## config.mk

```make
export PLATFORM = asap7
export DESIGN_NAME = argmax_sched
export DESIGN_NICKNAME = d
export VERILOG_FILES = /design/src/rtl/argmax_sched.sv
export SDC_FILE = /design/constraint.sdc
export NUM_CORES = 1
export LEC_CHECK = 0
export BUFFER_PORTS_ARGS = -buffer_cell BUFx4_ASAP7_75t_R
export CAP_MARGIN = 20
export CORE_ASPECT_RATIO = 1.4
export CORE_MARGIN = 1.5
export CORE_UTILIZATION = 31
export CORNER = BC
export CTS_CLUSTER_SIZE = 40
export DETAILED_ROUTE_END_ITERATION = 8
export PLACE_DENSITY = 0.46
export SYNTH_ARGS = -nofsm -noshare
export SYNTH_HDL_FRONTEND = slang
export SYNTH_SLANG_ARGS = --single-unit
```

## constraint.sdc

```tcl
# times in ps, capacitances in fF
create_clock -name clk -period 320 [get_ports clk]
set_input_delay 96 -clock clk [delete_from_list [all_inputs] [get_ports clk]]
set_output_delay 96 -clock clk [all_outputs]
set_load 2 [all_outputs]
```

## src/rtl/argmax_sched.sv

```systemverilog
// argmax_sched: sequencing controller for the CNN classification tail.
// It collects NUM_CLASS unsigned scores, one per valid/ready handshake, after a
// start pulse. It tracks the running maximum and publishes the winning class index
// on a valid/ready result port.
// A frame aborts with a one-cycle err pulse if the score stream stalls for
// TIMEOUT cycles.
// Build option: define ARGMAX_SEG_EN to build the seven-segment encoder and
// the res_seg register; otherwise res_seg is tied to 8'hFF (blank).
module argmax_sched #(
    parameter int unsigned NUM_CLASS = 10,
    parameter int unsigned DATA_W    = 16,
    parameter int unsigned TIMEOUT   = 1023
) (
    input  logic              clk,
    input  logic              rst,
    input  logic              start,
    input  logic              score_valid,
    output logic              score_ready,
    input  logic [DATA_W-1:0] score_data,
    output logic              res_valid,
    input  logic              res_ready,
    output logic [3:0]        res_class,
    output logic [7:0]        res_seg,
    output logic              busy,
    output logic              err
);

    localparam int unsigned IDX_W = 4;
    localparam int unsigned TO_W  = $clog2(TIMEOUT + 1);
    localparam logic [IDX_W-1:0] LAST_IDX = IDX_W'(NUM_CLASS - 1);
    localparam logic [TO_W-1:0]  TO_LAST  = TO_W'(TIMEOUT - 1);

    typedef enum logic [1:0] {
        IDLE    = 2'd0,
        COLLECT = 2'd1,
        RESULT  = 2'd2
    } state_t;

    state_t            state;
    logic [IDX_W-1:0]  idx;
    logic [DATA_W-1:0] best_val;
    logic [IDX_W-1:0]  best_idx;
    logic [TO_W-1:0]   to_cnt;

    logic             accept_c;
    logic             take_new_c;
    logic             final_accept_c;
    logic [IDX_W-1:0] upd_idx_c;

    // Handshake decode and post-update winner of the current accept
    always_comb begin
        accept_c       = (state == COLLECT) && score_valid && score_ready;
        take_new_c     = (idx == '0) || (score_data > best_val);
        upd_idx_c      = take_new_c ? idx : best_idx;
        final_accept_c = accept_c && (idx == LAST_IDX);
    end

    // Frame sequencing: collect scores, track maximum, publish, abort on stall
    always_ff @(posedge clk) begin
        if (rst) begin
            state       <= IDLE;
            score_ready <= 1'b0;
            res_valid   <= 1'b0;
            res_class   <= '0;
            busy        <= 1'b0;
            err         <= 1'b0;
            idx         <= '0;
            best_val    <= '0;
            best_idx    <= '0;
            to_cnt      <= '0;
        end else begin
            err <= 1'b0;
            case (state)
                IDLE: begin
                    if (start) begin
                        state       <= COLLECT;
                        score_ready <= 1'b1;
                        busy        <= 1'b1;
                        idx         <= '0;
                        best_val    <= '0;
                        best_idx    <= '0;
                        to_cnt      <= '0;
                    end
                end
                COLLECT: begin
                    if (accept_c) begin
                        to_cnt <= '0;
                        idx    <= idx + IDX_W'(1);
                        if (take_new_c) begin
                            best_val <= score_data;
                            best_idx <= idx;
                        end
                        if (final_accept_c) begin
                            state       <= RESULT;
                            score_ready <= 1'b0;
                            res_valid   <= 1'b1;
                            res_class   <= upd_idx_c;
                        end
                    end else if (to_cnt == TO_LAST) begin
                        // Stalled stream: drop the frame, keep the last result on display
                        state       <= IDLE;
                        score_ready <= 1'b0;
                        busy        <= 1'b0;
                        err         <= 1'b1;
                        to_cnt      <= '0;
                    end else begin
                        to_cnt <= to_cnt + TO_W'(1);
                    end
                end
                RESULT: begin
                    if (res_ready) begin
                        state     <= IDLE;
                        res_valid <= 1'b0;
                        busy      <= 1'b0;
                    end
                end
                default: begin
                    state       <= IDLE;
                    score_ready <= 1'b0;
                    res_valid   <= 1'b0;
                    busy        <= 1'b0;
                end
            endcase
        end
    end

`ifdef ARGMAX_SEG_EN
    // Active-low seven-segment pattern, decimal point off; dash beyond 9
    function automatic logic [7:0] seg_encode(input logic [IDX_W-1:0] c);
        case (c)
            4'd0:    return 8'hC0;
            4'd1:    return 8'hF9;
            4'd2:    return 8'hA4;
            4'd3:    return 8'hB0;
            4'd4:    return 8'h99;
            4'd5:    return 8'h92;
            4'd6:    return 8'h82;
            4'd7:    return 8'hF8;
            4'd8:    return 8'h80;
            4'd9:    return 8'h90;
            default: return 8'hBF;
        endcase
    endfunction

    // Display code loads together with res_class and holds otherwise
    always_ff @(posedge clk) begin
        if (rst) begin
            res_seg <= 8'hFF;
        end else if (final_accept_c) begin
            res_seg <= seg_encode(upd_idx_c);
        end
    end
`else
    assign res_seg = 8'hFF;
`endif

endmodule

```

Yosys cells after proc, flatten, opt, wreduce, memory -nomap -nowiden:

Cells that the tools add are included.

* equal/unequal tests: 13
* bitwise gates (word level): 3
* shift operators: 0
* multipliers: 0
* add/subtract/negate cells: 2
* divide/modulo/power cells: 0
* $lt $le $gt $ge: 1
* reduce and logical (&&, ||, !) cells: 16
* multiplexer cells: 32

Operator list (count)
* $mux W16: 3
* $pmux W16 S2: 1
* $mux W10: 3
* $pmux W10 S2: 1
* $reduce_and A4 Y1: 5
* $gt A16 B16 Y1: 1
* $mux W4: 4
* $pmux W4 S2: 2
* $ne A2 B2 Y1 const B: 6
* $add A10 B1 Y10 const B: 1
* $eq A10 B10 Y1 const B: 1
* $mux W2: 5
* $mux W1: 9
* $pmux W1 S3: 3
* $pmux W2 S3: 1
* $reduce_and A3 Y1: 2
* $add A4 B1 Y4 const B: 1
* $eq A4 B4 Y1 const B: 1
* $logic_not A4 Y1: 1
* $logic_and A1 B1 Y1: 3
* $ne A3 B2 Y1 const B: 1
* $ne A3 B3 Y1 const B: 1
* $not A1 Y1: 3
* $reduce_or A3 Y1: 1
* 7 further kinds: 7

* output and inout port bits: 16
* bits in read-only memories: 0
* bits in writable memories: 0
* bits in latches: 0
* input bits: 21
* memories: 0
* register bits after elaboration: 44

Depth between registers and ports, before layout:

Gate-level depths: netlist (run 1).

* depth in word-level cells: 7
* mapped depth: 8
* depth with buffers taken out: 7

Worst setup path after synthesis (run 1):

Ideal clock, no wire load.

* path kind: input -> register
* start: in score_data[3]
* end: reg res_class[3]
* data arrival time: 257.7 ps
* path slack: 47.0 ps
* stages: 8
* required time: 304.7 ps
* setup time: 15.3 ps
* cells stage by stage: XOR2x2 -> OA211x2 -> OA21x2 -> OA211x2 -> OR3x2 -> BUFx6f -> OA22x2 -> AOI21x1

* cells in the longest elaborated chain, start to end: 3

Ends and longest elaborated chain
* start: declaration: RTL line 19 `input logic [DATA_W-1:0] score_data,`
* $gt A16 B16 Y1: RTL line 53 `take_new_c = (idx == '0) || (score_data > best_val);`
* $logic_or A1 B1 Y1: RTL line 53
* $mux W4
* end signal: assignment: RTL line 97 `res_class <= upd_idx_c;`
* end: declaration: RTL line 22 `output logic [3:0] res_class,`

Every way passes these cells.
A chain may end at the register's enable or synchronous reset.

Worst setup path after layout (run 1):

* start: in score_data[7]
* end: reg best_val[4]

* cells in the longest elaborated chain, start to end: 4

Ends and longest elaborated chain
* $gt A16 B16 Y1: RTL line 53
* $logic_or A1 B1 Y1: RTL line 53
* $ne A2 B2 Y1 (no line)
* $reduce_and A4 Y1 (no line)
* end signal: assignment: RTL line 90 `best_val <= score_data;`
* end: declaration: RTL line 41 `logic [DATA_W-1:0] best_val;`

Every way passes these cells.

==> impl_metrics.py, run 1 <==
metrics = {
    "finish": {
        "final_cell_mix": "DFFHQNx1 (44), BUFx4 (33), INVx1 (26)",
        "fillers": 595,
        "final_cell_area_um2": 41.4,
        "final_common_cell": "DFFHQNx1",
        "final_nets": 333,
        "num_antenna_cells": 0,
        "area_delta_synth_final_pct": 14.6,
        "layout-drive-gt1-share": 0.369,
    },
    "place": {
        "place_area_um2": 40.5,
        "gp_congestion": 0.508,
        "dp_hpwl_um": 536,
        "io_buffers": 28,
    },
    "grt": {
        "grt_overflow": 0,
        "grt_max_degree": 23,
        "grt_use_total": 0.0462,
        "grt_pass1_vias": 2356,
        "grt_pass1_wl_mm": 1.14,
    },
    "die": {
        "die_y_um": 15.8,
        "io_pins": 37,
        "die_area_um2": 191,
        "die_w_um": 12.1,
        "core_area_um2": 113,
        "rows": 46,
        "start_util": 0.320,
    },
    "pwr": {
        "vdd_drop_max_uv": 3060,
        "p_per_area_nw_per_um2": 10600,
        "pwr-share-seq": 0.503,
        "p_leak_nw": 26.0,
        "pwr-share-comb": 0.200,
        "power_switching_w": 0.000119,
        "p_sw_frac": 0.272,
        "pwr-share-clk": 0.297,
        "intPower_w": 0.000319,
    },
    "sta": {
        "tightestPinTransition_ps": 80.4,
        "drv_slew": 0,
        "slew-limit-headroom": 0.749,
        "period_needed_ps": 260,
        "finalCritPeriodShare": 0.814,
        "setup_viol": 0,
        "clock.fmax_mhz": 3840,
        "grt_setup_unrepaired": "no",
        "tns_ps": 0,
        "hold_viol": 0,
        "fin_skew_ps": 2.83,
    },
    "synthesis": {
        "async_reset_ff_frac": 0,
        "syn_area_per_cell_um2": 0.126,
        "syn_area_um2": 36.1,
        "ys_ff_latch": 44,
        "yosysSeqAreaShare": 0.356,
        "synthCells": 287,
        "ys.flop_type": "DFFHQNx1",
        "yosysWarnings": 1,
        "ys_types": 29,
    },
    "flow_run": {
        "cap_violations": 0,
    },
    "cts": {
        "root_buffer": "BUFx4",
        "cts_buffers": 5,
        "htreeDepth": 2,
        "cts.repair.resized": 0,
        "clock-sinks": 44,
        "cts_tree": "done",
        "clk_pin_slew_ps": 18,
        "cts_setup_buffers": 0,
        "hold_buffers": 0,
        "insertion_delay_ps": 43,
        "cts_buffer_depth": 2,
    },
    "setup_path": {
        "cp_slowest_cell": "OA31x2",
        "critPathLaunchType": "primary input",
        "endpoint_kind": "flip-flop",
        "cpMostUsedCell": "OA211x2",
        "crit_type": "primary input to flip-flop",
        "crit_required_ps": 351,
        "path_max_fanout": 20,
        "crit_arrival_ps": 291,
        "crit_chain": "BUFx4 > XOR2x1 > OA211x2 > AO21x1 > OA211x2 > OA31x2 > OR2x2 > AOI21x1",
        "ff2ff_path_depth": 7,
        "critPathMaxStageDelay_ps": 43,
    },
    "detailed_routing": {
        "routedWlPerCell_um": 1.77,
        "viasPerCell": 5.90,
        "drt_pre_antenna_iters": 2,
        "routed_wl_um": 715,
        "vias": 2382,
        "drc": 0,
        "drtIter0Drc": 63,
        "ant_nets": 0,
    },
    "min_path": {
        "hold_path.class": "flip-flop to flip-flop",
        "hold_depth": 2,
    },
    "outcome": {
        "status": "finished, final reports clean",
    },
}
-- registers in the layout, summed over array words and instances (netlist names) --
signal and flops:
best_val 16, to_cnt 10, best_idx 4, idx 4, res_class 4, state 2, busy 1, err 1
res_valid 1, score_ready 1
-- logic make-up (layout without fill, tap and decap cells) --
| kind of cell | count (synthesis) | after routing | synth area share |
|---|---|---|---|
| flip-flops | 44 | 44 | 0.356 |
| buffers and inverters | 44 | 62 | 0.0723 |
| AO/OA/AOI/OAI | 63 | 63 | 0.194 |
| adder cells (fa/ha/maj) | 3 | 3 | 0.0109 |
| other | 1 | 8 | 0.00121 |
| XOR/XNOR | 17 | 17 | 0.0760 |
| AND/OR/NAND/NOR | 115 | 115 | 0.290 |
-- metal layers --
| layer | wire, µm | track usage | vias to the layer above | part of all wire |
|---|---|---|---|---|
| M1 | - | - | 1008 | - |
| M2 | 284 | 0.0925 | 1271 | 0.40 |
| M3 | 365 | 0.0986 | 74 | 0.51 |
| M4 | 30 | 0.0126 | 29 | 0.042 |
| M5 | 35 | 0.0196 | 0 | 0.049 |
| M6 | 0 | 0 | 0 | 0 |
| M7 | 0 | 0 | - | 0 |
-- per-stage QoR --
step / worst slack, ps / utilization / cells / total power (W) / hold WS [ps]
2_1_floorplan: 47.0 / - / 294 / 0.000301 / 43.0
3_3_place_gp: 9.31 / 0.360 / 397 / 0.000318 / 45.3
3_5_place_dp: 10.0 / 0.360 / 397 / 0.000317 / 45.1
4_1_cts: 60.8 / 0.367 / 404 / 0.000444 / 45.5
5_1_grt: 55.3 / 0.367 / 404 / 0.000453 / 47.4
6_report: 59.5 / 0.367 / 404 / 0.000438 / 44.8
-- Yosys cell counts, types with 3 or more instances --
cell | instances | area [µm²]
OR2x2 | 16 | 1.40
OAI21x1 | 6 | 0.700
AND2x2 | 12 | 1.05
DFFHQNx1 | 44 | 12.8
OA21x2 | 16 | 1.63
MAJx2 | 3 | 0.394
AOI21x1 | 16 | 1.87
OA211x2 | 10 | 1.17
AND3x1 | 20 | 1.75
AND4x1 | 6 | 0.612
AO21x1 | 10 | 0.875
OR3x1 | 22 | 1.92
INVx1 | 26 | 1.14
OR4x1 | 5 | 0.510
NAND2x1 | 12 | 1.05
BUFx2 | 15 | 1.09
XOR2x2 | 16 | 2.57
NOR2x1 | 16 | 1.40
-- final cells by class --
| class | instances | area, µm² | area share |
|---|---|---|---|
| inverter | 26 | 1.14 | 0.0275 |
| clock buffer | 7 | 0.816 | 0.0197 |
| timing repair buffer | 29 | 2.95 | 0.0712 |
| tie | 8 | 0.350 | 0.00846 |
| sequential | 44 | 12.8 | 0.310 |
| multi-input combinational | 198 | 20.6 | 0.498 |
| tap | 92 | 2.68 | 0.0649 |
-- critical path: cells and delay by family --
kind                      cells  cell delay [ps]
and+or+nand+nor               1               28
AOI/OAI and AO/OA             5              126
xor gates and xnor gates      1               19
buffers and inverters         1               18
-- final timing paths --
path              slack, ps           end          start
setup reg to reg         80   best_val[1]    best_val[7]
hold reg to reg          45  res_class[1]    best_idx[1]
hold / removal           45  res_class[1]    best_idx[1]
setup / recovery         60   best_val[4]  score_data[7]
-- power groups by stage --
stage	Sequential, W	Clock (W)	Combinational, W
detailed placement	0.000228	0	0.0000886
global placement	0.000228	0	0.0000891
CTS	0.000220	0.000135	0.0000890
floorplan	0.000227	0	0.0000733
finish	0.000220	0.000130	0.0000878
global route	0.000220	0.000140	0.0000926
(Power assumes the default switching activity.)
==> inputs of run 2 (changes only) <==
- PLACE_DENSITY: 0.46 -> 0.48
- clock period: 320 -> 230 ps (I/O delays scaled with it)
==> run 2 against run 1 <==
Compared with the run above: cell area grew 7.3%; clock-buffer cell count is the same; die area is the same; sequential share of layout area shrank 2.1 points; setup slack lost 54 ps; power grew 42%; routed wire length grew 4.5%; critical endpoint is now best_val[7]; global-route usage grew 0.31 points; via count grew 6.3%.
==> impl_metrics.py, run 2 (synthesis gave the netlist of run 1 again) <==
metrics = {
    "grt": {
        "grt_overflow": 0,
        "grt_pass1_vias": 2551,
        "grtUsagem3": 0.107,
        "grt_max_degree": 15,
        "grt_use_total": 0.0494,
        "grt_pass1_wl_mm": 1.21,
        "use_m2": 0.0971,
        "grtUsagem4": 0.0147,
        "busiest_layer": "M3",
    },
    "cts": {
        "clk_pin_slew_ps": 20,
        "cts_buffers": 5,
        "cts_tree": "done",
        "clock-sinks": 44,
        "insertion_delay_ps": 43,
        "htreeDepth": 2,
        "cts_buffer_depth": 2,
        "root_buffer": "BUFx4",
    },
    "sta": {
        "tightestPinTransition_ps": 78.2,
        "setup_viol": 0,
        "fin_skew_ps": 2.62,
        "grt_setup_unrepaired": "yes",
        "hold_ws_ps": 42.7,
        "hold_viol": 0,
        "drv_slew": 0,
        "slew-limit-headroom": 0.756,
        "finalCritPeriodShare": 0.977,
        "clock.fmax_mhz": 4450,
        "tns_ps": 0,
        "period_needed_ps": 225,
    },
    "setup_path": {
        "cp_slowest_cell": "DFFHQNx1",
        "crit_arrival_ps": 261,
        "crit_type": "flip-flop to flip-flop",
        "r2r_slack_ps": 5,
        "ff2ff_path_depth": 8,
        "r2r-start": "best_val[15]",
        "reg2reg_to": "best_val[7]",
        "crit_chain": "XOR2x2 > AND4x1 > AND4x1 > OA211x2 > OR3x2 > BUFx6f > AND3x1 > OA21x2",
        "critPathMaxStageDelay_ps": 42,
        "endpoint_kind": "flip-flop",
        "crit_required_ps": 267,
        "critical-path-top-delay-family": "simple AND/OR/NAND/NOR gates",
        "cp_num_buf_inv": 1,
        "cpMostUsedCell": "AND4x1",
        "critPathLaunchType": "flip-flop",
        "path_max_fanout": 6,
    },
    "detailed_routing": {
        "routed-wl-m3_um": 398,
        "drt_pre_antenna_iters": 3,
        "routed_wl_um": 747,
        "ant_nets": 0,
        "m4_length_um": 39,
        "drtIter0Drc": 3,
        "m2_length_um": 276,
        "drc": 0,
        "vias": 2533,
        "routedWlPerCell_um": 1.71,
        "viasPerCell": 5.80,
    },
    "pwr": {
        "vdd_drop_max_uv": 3730,
        "p_leak_nw": 29.9,
        "p_per_area_nw_per_um2": 14000,
    },
    "min_path": {
        "holdCritStartpoint": "rst",
        "hold_path.class": "primary input to flip-flop",
        "holdPathEnd": "res_class[2]",
        "hold_depth": 2,
    },
    "die": {
        "rows": 46,
        "die_y_um": 15.8,
        "die_area_um2": 191,
        "die_w_um": 12.1,
        "core_area_um2": 113,
        "start_util": 0.320,
        "io_pins": 37,
    },
    "place": {
        "gp_congestion": 0.517,
        "dp_hpwl_um": 557,
        "io_buffers": 28,
    },
    "finish": {
        "largest_reg_flops": 16,
        "largestRegisters": "best_val x16, to_cnt x10",
        "layout-drive-gt1-share": 0.429,
        "final_cell_mix": "DFFHQNx1 (44), BUFx4 (33), BUFx3 (29)",
        "final_nets": 365,
        "final_common_cell": "DFFHQNx1",
        "num_antenna_cells": 0,
        "fillers": 611,
        "area_delta_synth_final_pct": 23.0,
        "regMostFlops": "best_val",
    },
    "outcome": {
        "status": "finished, final reports clean",
    },
    "flow_run": {
        "cap_violations": 0,
    },
}
run 2: worst reg2reg max path, delay by kind of cell (launching register included):
kind            cells  stage delay [ps]
xor+xnor            1               27
compound gates      2               42
flops               1               42
buf+inv             1               16
simple gates        4               90
run 2: worst max path at each step:
stage                   start      endpoint  slack [ps]  cells after the start
5_1_grt          best_val[15]   best_val[9]        -0.5                      8
4_1_cts          best_val[15]  best_val[13]           3                      8
3_3_place_gp   score_data[10]  res_class[1]         -41                      8
6_report         best_val[15]   best_val[7]           5                      8
2_1_floorplan   score_data[3]  res_class[3]         -16                      8
3_5_place_dp   score_data[10]  res_class[1]         -42                      8
run 2: timing repair:
item,4_1_cts,5_1_grt
hold buffers,0,0
endpoints found under the setup margin,2,17
gates resized for setup,0,1
setup buffers,2,2
pin swaps,1,4
hold endpoints to repair,0,0
run 2: layout make-up:
cell class / instances / area (µm²) / area share
Tie cell: 8 / 0.350 / 0.00788
Inverter: 26 / 1.14 / 0.0256
Multi-Input combinational cell: 198 / 20.6 / 0.464
Clock buffer: 7 / 0.744 / 0.0167
Clock inverter: 1 / 0.0729 / 0.00164
Timing Repair Buffer: 61 / 5.98 / 0.135
Sequential cell: 44 / 12.8 / 0.289
Tap cell: 92 / 2.68 / 0.0604
run 2: per-stage QoR:
stage	utilization	total power, W	instances	worst slack, ps	area, µm²
floorplan	-	0.000419	294	-15.5	36.5
global placement	0.383	0.000458	425	-41.5	43.1
detailed placement	0.383	0.000458	425	-42.1	43.1
CTS	0.392	0.000629	435	3.02	44.2
global route	0.394	0.000643	437	-0.548	44.4
finish	0.394	0.000623	437	5.40	44.4
run 2: layer usage:
| layer | share of wire | up-vias |
|---|---|---|
| M7 | 0 | - |
| M6 | 0 | 0 |
| M5 | 0.043 | 0 |
| M4 | 0.052 | 28 |
| M3 | 0.53 | 73 |
| M2 | 0.37 | 1359 |
| M1 | - | 1073 |
run 2: power breakdown:
group          internal [W]  switching, W  total, W
logic             0.0000725     0.0000695  0.000142
clock network     0.0000756      0.000101  0.000177
registers          0.000298    0.00000592  0.000304
